### src/rtl/seg_scan_ctrl.sv
// N-digit multiplexed 7-segment scanner with double-buffered digits, per-digit blank/blink and frame tick.
// Optional leading-zero blanking is enabled by defining SEG_SCAN_LZB_EN.
module seg_scan_ctrl #(
    parameter int NDIG         = 4,
    parameter int SCAN_CNT     = 100000,
    parameter int BLINK_FRAMES = 32
) (
    input  logic                clk,
    input  logic                rst,
    input  logic [4*NDIG-1:0]   hexs,
    input  logic [NDIG-1:0]     points,
    input  logic [NDIG-1:0]     les,
    input  logic [NDIG-1:0]     blink,
    input  logic                load,
    output logic                pend,
    output logic                frame_tick,
    output logic [NDIG-1:0]     AN,
    output logic [7:0]          SEGMENT
);

    localparam int PW = (SCAN_CNT > 1) ? $clog2(SCAN_CNT) : 1;
    localparam int IW = (NDIG > 1) ? $clog2(NDIG) : 1;
    localparam int BW = (BLINK_FRAMES > 1) ? $clog2(BLINK_FRAMES) : 1;

    localparam logic [PW-1:0] PRESC_LAST = PW'(SCAN_CNT - 1);
    localparam logic [IW-1:0] IDX_LAST   = IW'(NDIG - 1);
    localparam logic [BW-1:0] BLINK_LAST = BW'(BLINK_FRAMES - 1);

    logic [PW-1:0]      r_presc;
    logic [IW-1:0]      r_idx;
    logic [4*NDIG-1:0]  r_pend_hex;
    logic [NDIG-1:0]    r_pend_pts;
    logic [NDIG-1:0]    r_pend_les;
    logic [NDIG-1:0]    r_pend_blk;
    logic [4*NDIG-1:0]  r_disp_hex;
    logic [NDIG-1:0]    r_disp_pts;
    logic [NDIG-1:0]    r_disp_les;
    logic [NDIG-1:0]    r_disp_blk;
    logic               r_pend;
    logic               r_phase;
    logic [BW-1:0]      r_bcnt;
    logic               r_frame_tick;
    logic [NDIG-1:0]    r_an;
    logic [7:0]         r_seg;

    logic               w_tick;
    logic               w_wrap;
    logic [3:0]         w_hex;
    logic               w_pt;
    logic               w_le;
    logic               w_bl;
    logic               w_lz;
    logic               w_blank;
    logic [NDIG-1:0]    w_lzb;

    // Pin-level (active-low) g..a pattern for one hex nibble.
    function automatic logic [6:0] seg_decode(input logic [3:0] h);
        logic [6:0] s;
        case (h)
            4'h0: s = 7'h40;
            4'h1: s = 7'h79;
            4'h2: s = 7'h24;
            4'h3: s = 7'h30;
            4'h4: s = 7'h19;
            4'h5: s = 7'h12;
            4'h6: s = 7'h02;
            4'h7: s = 7'h78;
            4'h8: s = 7'h00;
            4'h9: s = 7'h10;
            4'hA: s = 7'h08;
            4'hB: s = 7'h03;
            4'hC: s = 7'h46;
            4'hD: s = 7'h21;
            4'hE: s = 7'h06;
            default: s = 7'h0E;
        endcase
        return s;
    endfunction

    assign w_tick = (r_presc == PRESC_LAST);
    assign w_wrap = w_tick && (r_idx == IDX_LAST);

`ifdef SEG_SCAN_LZB_EN
    // A digit is a leading zero when it and every digit above it are zero; digit 0 always shows.
    always_comb begin
        logic v_zero;
        w_lzb  = '0;
        v_zero = 1'b1;
        for (int i = NDIG - 1; i >= 1; i--) begin
            v_zero   = v_zero & (r_disp_hex[4*i +: 4] == 4'h0);
            w_lzb[i] = v_zero;
        end
    end
`else
    assign w_lzb = '0;
`endif

    always_comb begin
        w_hex = 4'h0;
        w_pt  = 1'b0;
        w_le  = 1'b0;
        w_bl  = 1'b0;
        w_lz  = 1'b0;
        for (int i = 0; i < NDIG; i++) begin
            if (r_idx == IW'(i)) begin
                w_hex = r_disp_hex[4*i +: 4];
                w_pt  = r_disp_pts[i];
                w_le  = r_disp_les[i];
                w_bl  = r_disp_blk[i];
                w_lz  = w_lzb[i];
            end
        end
    end

    assign w_blank = w_le | (w_bl & r_phase) | w_lz;

    always_ff @(posedge clk) begin
        if (rst) begin
            r_presc      <= '0;
            r_idx        <= '0;
            r_pend_hex   <= '0;
            r_pend_pts   <= '0;
            r_pend_les   <= '0;
            r_pend_blk   <= '0;
            r_disp_hex   <= '0;
            r_disp_pts   <= '0;
            r_disp_les   <= '0;
            r_disp_blk   <= '0;
            r_pend       <= 1'b0;
            r_phase      <= 1'b0;
            r_bcnt       <= '0;
            r_frame_tick <= 1'b0;
            r_an         <= '1;
            r_seg        <= 8'hFF;
        end else begin
            r_presc <= w_tick ? '0 : r_presc + 1'b1;
            if (w_tick) begin
                r_idx <= (r_idx == IDX_LAST) ? '0 : r_idx + 1'b1;
            end
            r_frame_tick <= w_wrap;

            // Commit takes the pending buffer as it stood before any same-cycle load.
            if (w_wrap) begin
                if (r_pend) begin
                    r_disp_hex <= r_pend_hex;
                    r_disp_pts <= r_pend_pts;
                    r_disp_les <= r_pend_les;
                    r_disp_blk <= r_pend_blk;
                end
                if (r_bcnt == BLINK_LAST) begin
                    r_bcnt  <= '0;
                    r_phase <= ~r_phase;
                end else begin
                    r_bcnt <= r_bcnt + 1'b1;
                end
            end

            if (load) begin
                r_pend_hex <= hexs;
                r_pend_pts <= points;
                r_pend_les <= les;
                r_pend_blk <= blink;
                r_pend     <= 1'b1;
            end else if (w_wrap) begin
                r_pend <= 1'b0;
            end

            r_an  <= ~(NDIG'(1) << r_idx);
            r_seg <= w_blank ? 8'hFF : {~w_pt, seg_decode(w_hex)};
        end
    end

    assign pend       = r_pend;
    assign frame_tick = r_frame_tick;
    assign AN         = r_an;
    assign SEGMENT    = r_seg;

endmodule

### config.mk
export PLATFORM = ihp-sg13g2
export DESIGN_NAME = seg_scan_ctrl
export DESIGN_NICKNAME = d
export VERILOG_FILES = /design/src/rtl/seg_scan_ctrl.sv
export SDC_FILE = /design/constraint.sdc
export NUM_CORES = 1
export LEC_CHECK = 0
export BUFFER_PORTS_ARGS = -buffer_cell sg13g2_buf_2
export CAP_MARGIN = 10
export CORE_UTILIZATION = 41
export DETAILED_ROUTE_END_ITERATION = 6
export PLACE_DENSITY = 0.63
export SLEW_MARGIN = 20
export SYNTH_ARGS = -nofsm -noshare
export SYNTH_HDL_FRONTEND = slang
export SYNTH_SLANG_ARGS = --single-unit
### constraint.sdc
create_clock -name clk -period 1.43 [get_ports clk]
set_input_delay 0.0715 -clock clk [delete_from_list [all_inputs] [get_ports clk]]
set_output_delay 0.0715 -clock clk [all_outputs]
set_load 0.01 [all_outputs]
Word level (Yosys, flattened, before mapping) --
Memories as Yosys holds them, arrays and structs flattened. A register that Yosys moved wholly into a read port is not among the register bits. Cells that the tools add are included.
Word-level totals: input bits 31, memories 1, bits in read-only memories 112, logic and storage cells 58, register bits 95, output and inout port bits 14
Operators by class: reductions and logical operators 7, mux-type cells 20, equality and inequality tests 5, bitwise operators 5, shift-type cells 1, add/sub/neg operators 3
Memories:
- (name not given) | depth 16, width 7, read ports 1, clocked after memory_dff 1, wr ports 0, RTL line 59 | case (h)
Operators with widths (number):
- $add A17 B1 Y17 const B | 1
- $eq A17 B17 Y1 const B | 1
- $mux W4 | 4
- $mux W1 | 14
- $add A5 B1 Y5 const B | 1
- $eq A5 B5 Y1 const B | 1
- $mux W5 | 1
- $eq A2 B2 Y1 const B | 2
- $not A4 Y4 | 1
- $reduce_and A2 Y1 | 2
- $reduce_or A2 Y1 | 2
- $shl A1 B2 Y4 const A | 1
- $add A2 B1 Y2 const B | 1
- $eq A2 B1 Y1 const B | 1
- $logic_not A2 Y1 | 1
- $mux W2 | 1
- $not A1 Y1 | 2
- $reduce_bool A2 Y1 | 1
- $and A1 B1 Y1 | 1
- $logic_and A1 B1 Y1 | 1
- $or A1 B1 Y1 | 1

Depth between registers and ports, before layout --
Gate-level depths: netlist of the first run.
word-level depth 8, gate-level depth with buffers 8, depth with buffers taken out 5

Worst setup path before layout of the first run --
Ideal clock, no wire load.
path kind register to register, from register r_presc[1], to register r_disp_hex[15], stages on the path, launching flop included 9, arrival time 1.107 ns, library setup time 0.132 ns, path slack 0.191 ns, required time 1.298 ns, period minus slack after synthesis 1.239 ns, cell sequence dfrbpq_1 -> and4_2 -> nand4_1 -> buf_4 -> nor4_2 -> buf_8 -> buf_16 -> nand2b_1 -> a21oi_2
On the way: longest elaborated chain between the ends 3
Ends and longest elaborated chain:
- from (decl) | RTL line 29 | logic [PW-1:0] r_presc;
- from (signal assigned) | RTL line 136 | r_presc <= w_tick ? '0 : r_presc + 1'b1;
- $eq A17 B17 Y1 | RTL line 80 | assign w_tick = (r_presc == PRESC_LAST);
- $logic_and A1 B1 Y1 | RTL line 81 | assign w_wrap = w_tick && (r_idx == IDX_LAST);
- $reduce_and A2 Y1 (no source line)
- to (signal assigned) | RTL line 145 | r_disp_hex <= r_pend_hex;
- to (decl) | RTL line 35 | logic [4*NDIG-1:0] r_disp_hex;
Every way passes these cells. A chain may end at the register's enable or synchronous reset.

Worst setup path in the final report of the first run --
from register r_presc[3], to register r_disp_hex[6]
Same word-level chain as after synthesis.

==> results.json, run 1 <==
{
  "status": "finished with violations",
  "violations": "fanout limit",
  "slew_violations": 0,
  "regArea_um2": 4658,
  "avgSynthCellArea_um2": 18.55,
  "fmaxAchievable_ghz": 0.7359,
  "utilization": 0.5480,
  "arrival_ps": 1530,
  "ys_warn_count": 1,
  "synth_area_leaders": "dfrbpq_1 56%, nand2_1 6.3%, a21oi_2 5.0%",
  "ys_seq_area_frac": 0.5576,
  "reg2reg_slack_ps": 70,
  "worstPathRequired_ps": 1600,
  "areaGrowthSynthToFinish_pct": 30.48,
  "detail_route.iter0.violations": 123,
  "tightest_slew_ps": 245.3,
  "start_kind": "flop",
  "fp.dieArea_um2": 31570,
  "cp_max_fo": 8,
  "r2r_start": "r_presc[3]$_SDFF_PP0_",
  "synthFlopType": "dfrbpq_1",
  "dr.pass1.iters": 4,
  "synth-seq-cells": 95,
  "drcViolationCount": 0,
  "cap_viol_max_count": 0,
  "drive_above_1_share": 0.2054,
  "cts_buffer_depth": 2,
  "max_slew_margin": 0.9022,
  "multiInputGateArea_um2": 3273,
  "synth_most_common_cell": "dfrbpq_1",
  "path_clk_slew_ps": 30,
  "grt.overflow.total": 0,
  "dr_total_vias": 3338,
  "io_buffer_count": 44,
  "antenna_found_initial": 0,
  "grt_pass1_vias": 3646,
  "gp_congestion": 0.4849,
  "setup_viol": 0,
  "clk_latency_ps": 300,
  "drv_fanout": 1,
  "ir_drop_mv": 10.67,
  "dieWidth_um": 177.7,
  "numCtsBuffers": 17,
  "clock_skew_ps": 15.73,
  "netlist_area_um2": 8346,
  "netlist_instances": 450,
  "grt_util_all_layers": 0.05888,
  "die_h_um": 177.7,
  "dp_hpwl_um": 9700,
  "synth_top_area_cell": "dfrbpq_1",
  "setup.worst_path.class": "flop to flop",
  "num_rows": 37,
  "h-tree-depth": 4,
  "nFillCells": 1065,
  "n_antenna_cell": 0,
  "holdPathEnd": "AN[2]$_SDFF_PP1_",
  "hp-class": "input pin to flop",
  "rsz0062_at_grt": "true",
  "nNetsFinal": 699,
  "synth_common_cells": "95 x dfrbpq_1, 73 x nand2_1, 35 x nand2b_1",
  "timing.hold.ws_ps": 26.58,
  "hold_viol_final": 0,
  "cts_tree": "built",
  "viasPerCell": 5.004,
  "hp-start": "rst",
  "cts.sinks": 95,
  "nWellTaps": 0,
  "r2r-end": "r_disp_hex[6]$_SDFFE_PP0P_",
  "ioPinCount": 45,
  "synth.top_cell.area_share": 0.5576,
  "cp-end-kind": "flop",
  "clockRootBuffer": "buf_8",
  "grt_max_degree": 17,
  "reg2regPathDepth": 8,
  "antenna_left": 0,
  "power_leakage_nw": 632.1,
  "wl_per_cell_um": 19.58,
  "start_util": 0.4200,
  "netlist-cell-type-count": 32,
  "fin_crit_sh": 0.9502,
  "totalWireLength_um": 13060,
  "core_um2": 19870,
  "hold_depth": 2,
  "grt_pass1_wl_um": 21460,
  "fin_crit_ps": 1359,
  "power_density_nw_per_um2": 581.8
}
cells in the final DEF, fill, tap and decap left out, types with 28 or more instances in the layout:
cell type and count:
dlygate4sd3_1 33, buf_1 42, nand2_2 28, nand2b_1 35, nor2_1 34, nand2_1 73, a21oi_1 28, a21oi_2 29
buf_2 51, tiehi 95, dfrbpq_1 93
area by class of cell:
type                       count  share of cell area
sequential                    95              0.4277
multi-input combinational    318              0.3006
timing repair buffer         134              0.1356
clock buffer                  17             0.06881
tie                           95             0.06331
inverter                       7            0.003499
clock inverter                 1           0.0004998
registers in the layout, indices dropped and copies added (netlist names), 5 cells and up:
signal and cells:
r_disp_hex 16, r_pend_hex 16, r_bcnt 5, SEGMENT 8
r_presc 17
logic make-up after synthesis:
family	synth area share
other cells	0.0008696
mux	0.02935
flops	0.5576
xor+xnor	0.04348
compound gates	0.08891
simple gates	0.2304
buf+inv	0.04935
power breakdown:
part | internal, mW | switching, mW | total (mW)
sequential | 3.64 | 0.0210 | 3.66
combinational | 0.107 | 0.116 | 0.223
clock | 1.68 | 0.779 | 2.46
total | 5.42 | 0.916 | 6.34
routing by layer:
layer   wire length [um]  GRT usage
Metal4                40          0
Metal2              7204     0.1445
Metal3              5812    0.09594
Metal5                 0          0
per-stage QoR:
step                setup slack [ps]  cell area [um2]  power [mW]  setup TNS, ps  std cells
floorplan                      191.2             9028       3.782              0        544
global placement               83.84             9442       3.848              0        607
detailed placement             39.04             9442       3.853              0        607
CTS                            13.10            10740       6.388              0        658
global route                  -19.90            10890       6.534         -99.62        667
finish                         71.15            10890       6.336              0        667
worst max-delay path: stages, from the launching register on:
cell and delay (ps):
dfrbpq_2 180, and4_2 190, nand4_1 180, nor4_2 230
buf_2 140, buf_8 90, buf_8 80, nand2b_1 80
a21oi_2 50
repair_timing:
item                       in CTS  in global routing
setup endpoints to repair       0                 39
setup buffers                   0                  9
hold buffers                   33                  0
resized for setup               0                 17
hold endpoints to repair       28                  0
how the worst max path moves through the flow:
stage,startpoint,endpoint
after global routing,r_presc[2]$_SDFF_PP0_,r_disp_hex[10]$_SDFFE_PP0P_
after global placement,r_presc[2]$_SDFF_PP0_,r_disp_les[0]$_SDFFE_PP0P_
after floorplan,r_presc[1]$_SDFF_PP0_,r_disp_hex[15]$_SDFFE_PP0P_
after CTS,r_presc[3]$_SDFF_PP0_,r_disp_blk[3]$_SDFFE_PP0P_
final,r_presc[3]$_SDFF_PP0_,r_disp_hex[6]$_SDFFE_PP0P_
after detailed placement,r_presc[3]$_SDFF_PP0_,r_disp_blk[2]$_SDFFE_PP0P_
No activity file was read; power rests on OpenSTA's default activity.
==> run 2: changes to the inputs <==
--- a/config.mk
+++ b/config.mk
@@ -9,6 +9,7 @@
 export CAP_MARGIN = 10
 export CORE_UTILIZATION = 41
 export DETAILED_ROUTE_END_ITERATION = 6
+export GPL_TIMING_DRIVEN = 0
 export PLACE_DENSITY = 0.63
 export SLEW_MARGIN = 20
 export SYNTH_ARGS = -nofsm -noshare
==> run 2 against run 1 <==
Compared with the run above: the flow still finishes with violations (fanout limit); fmax is 1.0% higher; design area is 2.7% higher; clock skew is 7.1 ps lower; clock power hardly changed; sequential power hardly changed; combinational power is 4% higher; worst hold slack better by 35 ps; via count is 3.9% higher.
==> results.json, run 2 (synthesized netlist as in run 1, its figures left out) <==
{
  "start_util": 0.4200,
  "place_ws_ps": -628.1,
  "path_clk_slew_ps": 30,
  "grt_max_degree": 17,
  "regArea_um2": 4672,
  "nNetsFinal": 705,
  "n_antenna_cell": 0,
  "reg_top3": "r_presc: 17 flops, r_disp_hex: 16 flops, r_pend_hex: 16 flops",
  "slew_violations": 0,
  "fp.dieArea_um2": 31570,
  "grt.overflow.total": 0,
  "cts_buffer_depth": 2,
  "largest_register": "r_presc",
  "detail_route.iter0.violations": 113,
  "ioPinCount": 45,
  "p_int_mw": 5.421,
  "antenna_found_initial": 0,
  "p_sw_uw": 918.2,
  "arrival_ps": 1500,
  "post_dp_cell_area_um2": 9622,
  "gp_congestion": 0.4867,
  "clk_latency_ps": 290,
  "power_density_nw_per_um2": 567.0,
  "power_leakage_nw": 618.2,
  "multiInputGateArea_um2": 3290,
  "antenna_left": 0,
  "numCtsBuffers": 17,
  "utilization": 0.5626,
  "dp_cells": 615,
  "cts.sinks": 95,
  "ir_drop_mv": 6.819,
  "drv_fanout": 1,
  "setup.worst_path.class": "flop to flop",
  "fin_crit_sh": 0.9407,
  "clock_skew_ps": 8.658,
  "start_kind": "flop",
  "io_buffer_count": 43,
  "cp_max_fo": 8,
  "fin_crit_ps": 1345,
  "largest_register_ffs": 17,
  "sw_frac_of_total": 0.1448,
  "drive_above_1_share": 0.2303,
  "fmaxAchievable_ghz": 0.7434,
  "grt_util_all_layers": 0.06496,
  "tightest_slew_ps": 288.2,
  "hp-class": "input pin to flop",
  "viasPerCell": 5.153,
  "worstPathRequired_ps": 1590,
  "nFillCells": 1061,
  "violations": "fanout limit",
  "dp_hpwl_um": 11000,
  "final_area_um2": 11180,
  "grt_pass1_wl_um": 23060,
  "num_rows": 37,
  "drcViolationCount": 0,
  "dieWidth_um": 177.7,
  "cts_tree": "built",
  "setup_viol": 0,
  "power.share.sequential": 0.577,
  "cp-end-kind": "flop",
  "totalWireLength_um": 14590,
  "die_h_um": 177.7,
  "clkPwrFrac": 0.386,
  "h-tree-depth": 4,
  "status": "finished with violations",
  "wl_per_cell_um": 21.68,
  "nWellTaps": 0,
  "hold_viol_final": 0,
  "layoutNonFillerInstCount": 673,
  "grt_pass1_vias": 3654,
  "finalPower_mw": 6.339,
  "clockRootBuffer": "buf_8",
  "dr.pass1.iters": 4,
  "dr_total_vias": 3468,
  "cap_viol_max_count": 0,
  "areaGrowthSynthToFinish_pct": 33.96,
  "power_frac_comb": 0.037,
  "core_um2": 19870,
  "max_slew_margin": 0.8851,
  "layout_common_cells": "95 x tiehi, 85 x dfrbpq_1, 73 x nand2_1",
  "final_common_cell": "tiehi",
  "setup_ws_ps": 84.74
}
## run 2: metrics by stage
stage | hold WS (ps) | TNS, ps
6_report | 61.09 | 0
3_3_place_gp | 248.2 | -269.3
4_1_cts | 55.46 | -304.9
2_1_floorplan | 181.4 | 0
3_5_place_dp | 250.0 | -15400
5_1_grt | 43.44 | -83.83
## run 2: final cells by class
type                            instances  area share
Sequential cell                        95      0.4179
Multi-Input combinational cell        318      0.2942
Timing Repair Buffer                  112      0.1212
Clock buffer                           17     0.06702
Tie cell                               95     0.06167
Buffer                                 28     0.03408
Inverter                                7    0.003408
Clock inverter                          1   0.0004869
## run 2: final timing paths
kind,startpoint,to,slack (ps),depth (start not counted)
setup / recovery,r_presc[8]$_SDFF_PP0_,r_disp_hex[11]$_SDFFE_PP0P_,80,10
hold / removal,load,r_pend_blk[3]$_SDFFE_PP0P_,60,4
setup reg to reg,r_presc[8]$_SDFF_PP0_,r_disp_hex[11]$_SDFFE_PP0P_,80,10
hold reg to reg,r_pend_hex[14]$_SDFFE_PP0P_,r_disp_hex[14]$_SDFFE_PP0P_,290,2
## run 2: power groups by stage
stage / sequential [mW] / combinational [mW] / clock, mW
global route: 3.66 / 0.260 / 2.60
floorplan: 3.69 / 0.0938 / 0
detailed placement: 3.69 / 0.171 / 0
global placement: 3.69 / 0.156 / 0
CTS: 3.66 / 0.229 / 2.50
finish: 3.66 / 0.233 / 2.45
## run 2: worst max-delay path, cell delays in order, from the launching register on
cell,delay [ps]
dfrbpq_2,210
nor2_1,80
nand4_1,110
buf_2,110
buf_8,90
nor4_2,170
buf_8,150
buf_8,90
buf_8,70
nand2b_1,80
a21oi_2,50
## run 2: repair_timing
| action | CTS | global route |
|---|---|---|
| pin swaps | 18 | 5 |
| setup endpoints to repair | 44 | 44 |
| setup buffers | 14 | 2 |
| resized for setup | 36 | 13 |
| endpoints found under the hold margin | 30 | 0 |
| hold buffers | 29 | 0 |
## run 2: per-layer routing
metal | wire length (um) | vias to the layer above | global-route usage
Metal1 | - | 1924 | -
Metal2 | 8277 | 1515 | 0.1675
Metal3 | 6205 | 29 | 0.09961
Metal4 | 110 | 0 | 0
Metal5 | 0 | - | 0
==> run 3: changes to the inputs <==
--- a/config.mk
+++ b/config.mk
@@ -7,10 +7,11 @@
 export LEC_CHECK = 0
 export BUFFER_PORTS_ARGS = -buffer_cell sg13g2_buf_2
 export CAP_MARGIN = 10
-export CORE_UTILIZATION = 41
+export CORE_UTILIZATION = 30
 export DETAILED_ROUTE_END_ITERATION = 6
 export GPL_TIMING_DRIVEN = 0
-export PLACE_DENSITY = 0.63
+export PLACE_DENSITY = 0.5
+export REMOVE_ABC_BUFFERS = 1
 export SLEW_MARGIN = 20
 export SYNTH_ARGS = -nofsm -noshare
 export SYNTH_HDL_FRONTEND = slang
==> run 3 against run 2 <==
Compared with the run above: the flow still finishes with violations (fanout limit); global-route usage shrank 1.7 points; critical path depth shrank 2; clock power is essentially flat; routed wire length shrank 4.6%; register-to-register slack lost 60 ps; first-iteration DRC count grew 11%; fmax shrank 4.0%; core utilization shrank 15 points; largest cell class unchanged.
==> results.json, run 3 (synthesized netlist as in run 1, its figures left out) <==
{
  "status": "finished with violations",
  "violations": "fanout limit",
  "cap_viol_max_count": 0,
  "grt.overflow.total": 0,
  "crit_family": "buffers and inverters",
  "dr.pass1.iters": 4,
  "start_kind": "flop",
  "largest_register_ffs": 17,
  "cts_tree": "built",
  "tightest_slew_ps": 271.0,
  "cpPeakStageDelay_ps": 250,
  "ioPinCount": 45,
  "detail_route.iter0.violations": 125,
  "cts.sinks": 95,
  "arrival_ps": 1570,
  "final_common_cell": "tiehi",
  "power_density_nw_per_um2": 570.4,
  "dieWidth_um": 201.8,
  "path_clk_slew_ps": 30,
  "worstPathCellList": "buf_8 -> buf_4 -> mux4_1 -> buf_1 -> buf_2 -> nor2b_1 -> a22oi_1 -> nand4_1",
  "grt_max_degree": 17,
  "hp-start": "load",
  "hp-class": "input pin to flop",
  "regArea_um2": 4668,
  "reg_top3": "r_presc: 17 flops, r_disp_hex: 16 flops, r_pend_hex: 16 flops",
  "final_area_um2": 11100,
  "drive_above_1_share": 0.2343,
  "fp.dieArea_um2": 40720,
  "setup_ws_ps": 29.12,
  "worstPathRequired_ps": 1600,
  "n_antenna_cell": 0,
  "largest_register": "r_presc",
  "finalPower_mw": 6.334,
  "cp_slowest_cell": "mux4_1",
  "fin_crit_sh": 0.9796,
  "ir_drop_mv": 10.63,
  "holdPathEnd": "r_pend_hex[3]$_SDFFE_PP0P_",
  "dp_cells": 604,
  "post_dp_cell_area_um2": 9380,
  "grt_pass1_wl_um": 22560,
  "die_h_um": 201.8,
  "drcViolationCount": 0,
  "clock_skew_ps": 28.77,
  "timing.hold.ws_ps": 121.8,
  "drt-metal2-wl_um": 7353,
  "nWellTaps": 0,
  "reg2regPathDepth": 8,
  "io_buffer_count": 44,
  "clk_latency_ps": 310,
  "antenna_left": 0,
  "h-tree-depth": 4,
  "drv_fanout": 1,
  "start_util": 0.3092,
  "core_um2": 26990,
  "cp_max_fo": 8,
  "reg2reg_slack_ps": 30,
  "path_buf_inv": 4,
  "dr_total_vias": 3389,
  "layoutNonFillerInstCount": 670,
  "antenna_found_initial": 0,
  "fin_crit_ps": 1401,
  "layout_common_cells": "95 x tiehi, 87 x dfrbpq_1, 72 x nand2_1",
  "grt_util_all_layers": 0.04821,
  "rsz0062_at_grt": "true",
  "r2r_start": "r_idx[0]$_SDFFE_PP0P_",
  "gp_congestion": 0.4751,
  "multiInputGateArea_um2": 3317,
  "r2r-end": "SEGMENT[3]$_SDFF_PP1_",
  "metal4WireLength_um": 153,
  "nNetsFinal": 702,
  "setup.worst_path.class": "flop to flop",
  "wl_metal3_um": 6415,
  "fmaxAchievable_ghz": 0.7138,
  "setup_viol": 0,
  "cp-end-kind": "flop",
  "nFillCells": 1668,
  "areaGrowthSynthToFinish_pct": 33.04,
  "wl_per_cell_um": 20.78,
  "numCtsBuffers": 17,
  "slew_violations": 0,
  "grt_pass1_vias": 3703,
  "num_rows": 43,
  "clockRootBuffer": "buf_8",
  "dp_hpwl_um": 10380,
  "totalWireLength_um": 13920,
  "hold_viol_final": 0,
  "place_ws_ps": -631.8,
  "hold_depth": 4,
  "power_leakage_nw": 1059,
  "viasPerCell": 5.058,
  "cts_buffer_depth": 2,
  "max_slew_margin": 0.8919
}
run 3: repair_timing:
item                       4_1_cts  5_1_grt
resized for setup               39       21
pin swaps                        4        9
hold buffers                    29        0
hold endpoints to repair        28        0
setup buffers                   17        8
setup endpoints to repair       45       48
run 3: stage by stage:
stage	util	setup TNS (ps)
finish	0.4113	0
global route	0.4113	-2584
CTS	0.4032	-1.671
detailed placement	0.3475	-14090
global placement	0.3354	-70860
floorplan	-	-36470
run 3: area by class of cell:
class,instances,area share
Sequential cell,95,0.4204
Multi-Input combinational cell,318,0.2987
Timing Repair Buffer,137,0.1474
Clock buffer,17,0.06748
Tie cell,95,0.06209
Inverter,7,0.003431
Clock inverter,1,0.0004902
run 3: worst min-delay path: stages:
cell,delay [ps]
buf_2,70
buf_1,140
nand2_1,60
a21oi_1,50
run 3: worst max-delay path by stage:
stage                          start                           to  cells after the start
3_3_place_gp   r_presc[0]$_SDFF_PP0_  r_disp_hex[10]$_SDFFE_PP0P_                      5
4_1_cts        r_presc[2]$_SDFF_PP0_       r_bcnt[1]$_SDFFE_PP0P_                     13
6_report       r_idx[0]$_SDFFE_PP0P_        SEGMENT[3]$_SDFF_PP1_                      8
5_1_grt        r_presc[1]$_SDFF_PP0_   r_disp_blk[1]$_SDFFE_PP0P_                      9
3_5_place_dp   r_idx[0]$_SDFFE_PP0P_   r_disp_blk[2]$_SDFFE_PP0P_                      8
2_1_floorplan  r_presc[1]$_SDFF_PP0_   r_disp_blk[0]$_SDFFE_PP0P_                      5
run 3: power by group:
group | total (mW) | switching (mW) | internal (mW)
Clock | 2.45 | 0.772 | 1.68
Combinational | 0.222 | 0.118 | 0.104
Sequential | 3.66 | 0.0225 | 3.64
Total | 6.33 | 0.913 | 5.42
run 3: per-layer routing:
metal / share of wire / vias up / track usage
Metal4: 0.011 / 0 / 0.001515
Metal2: 0.53 / 1458 / 0.1139
Metal5: 0 / - / 0
Metal1: - / 1914 / -
Metal3: 0.46 / 17 / 0.08091
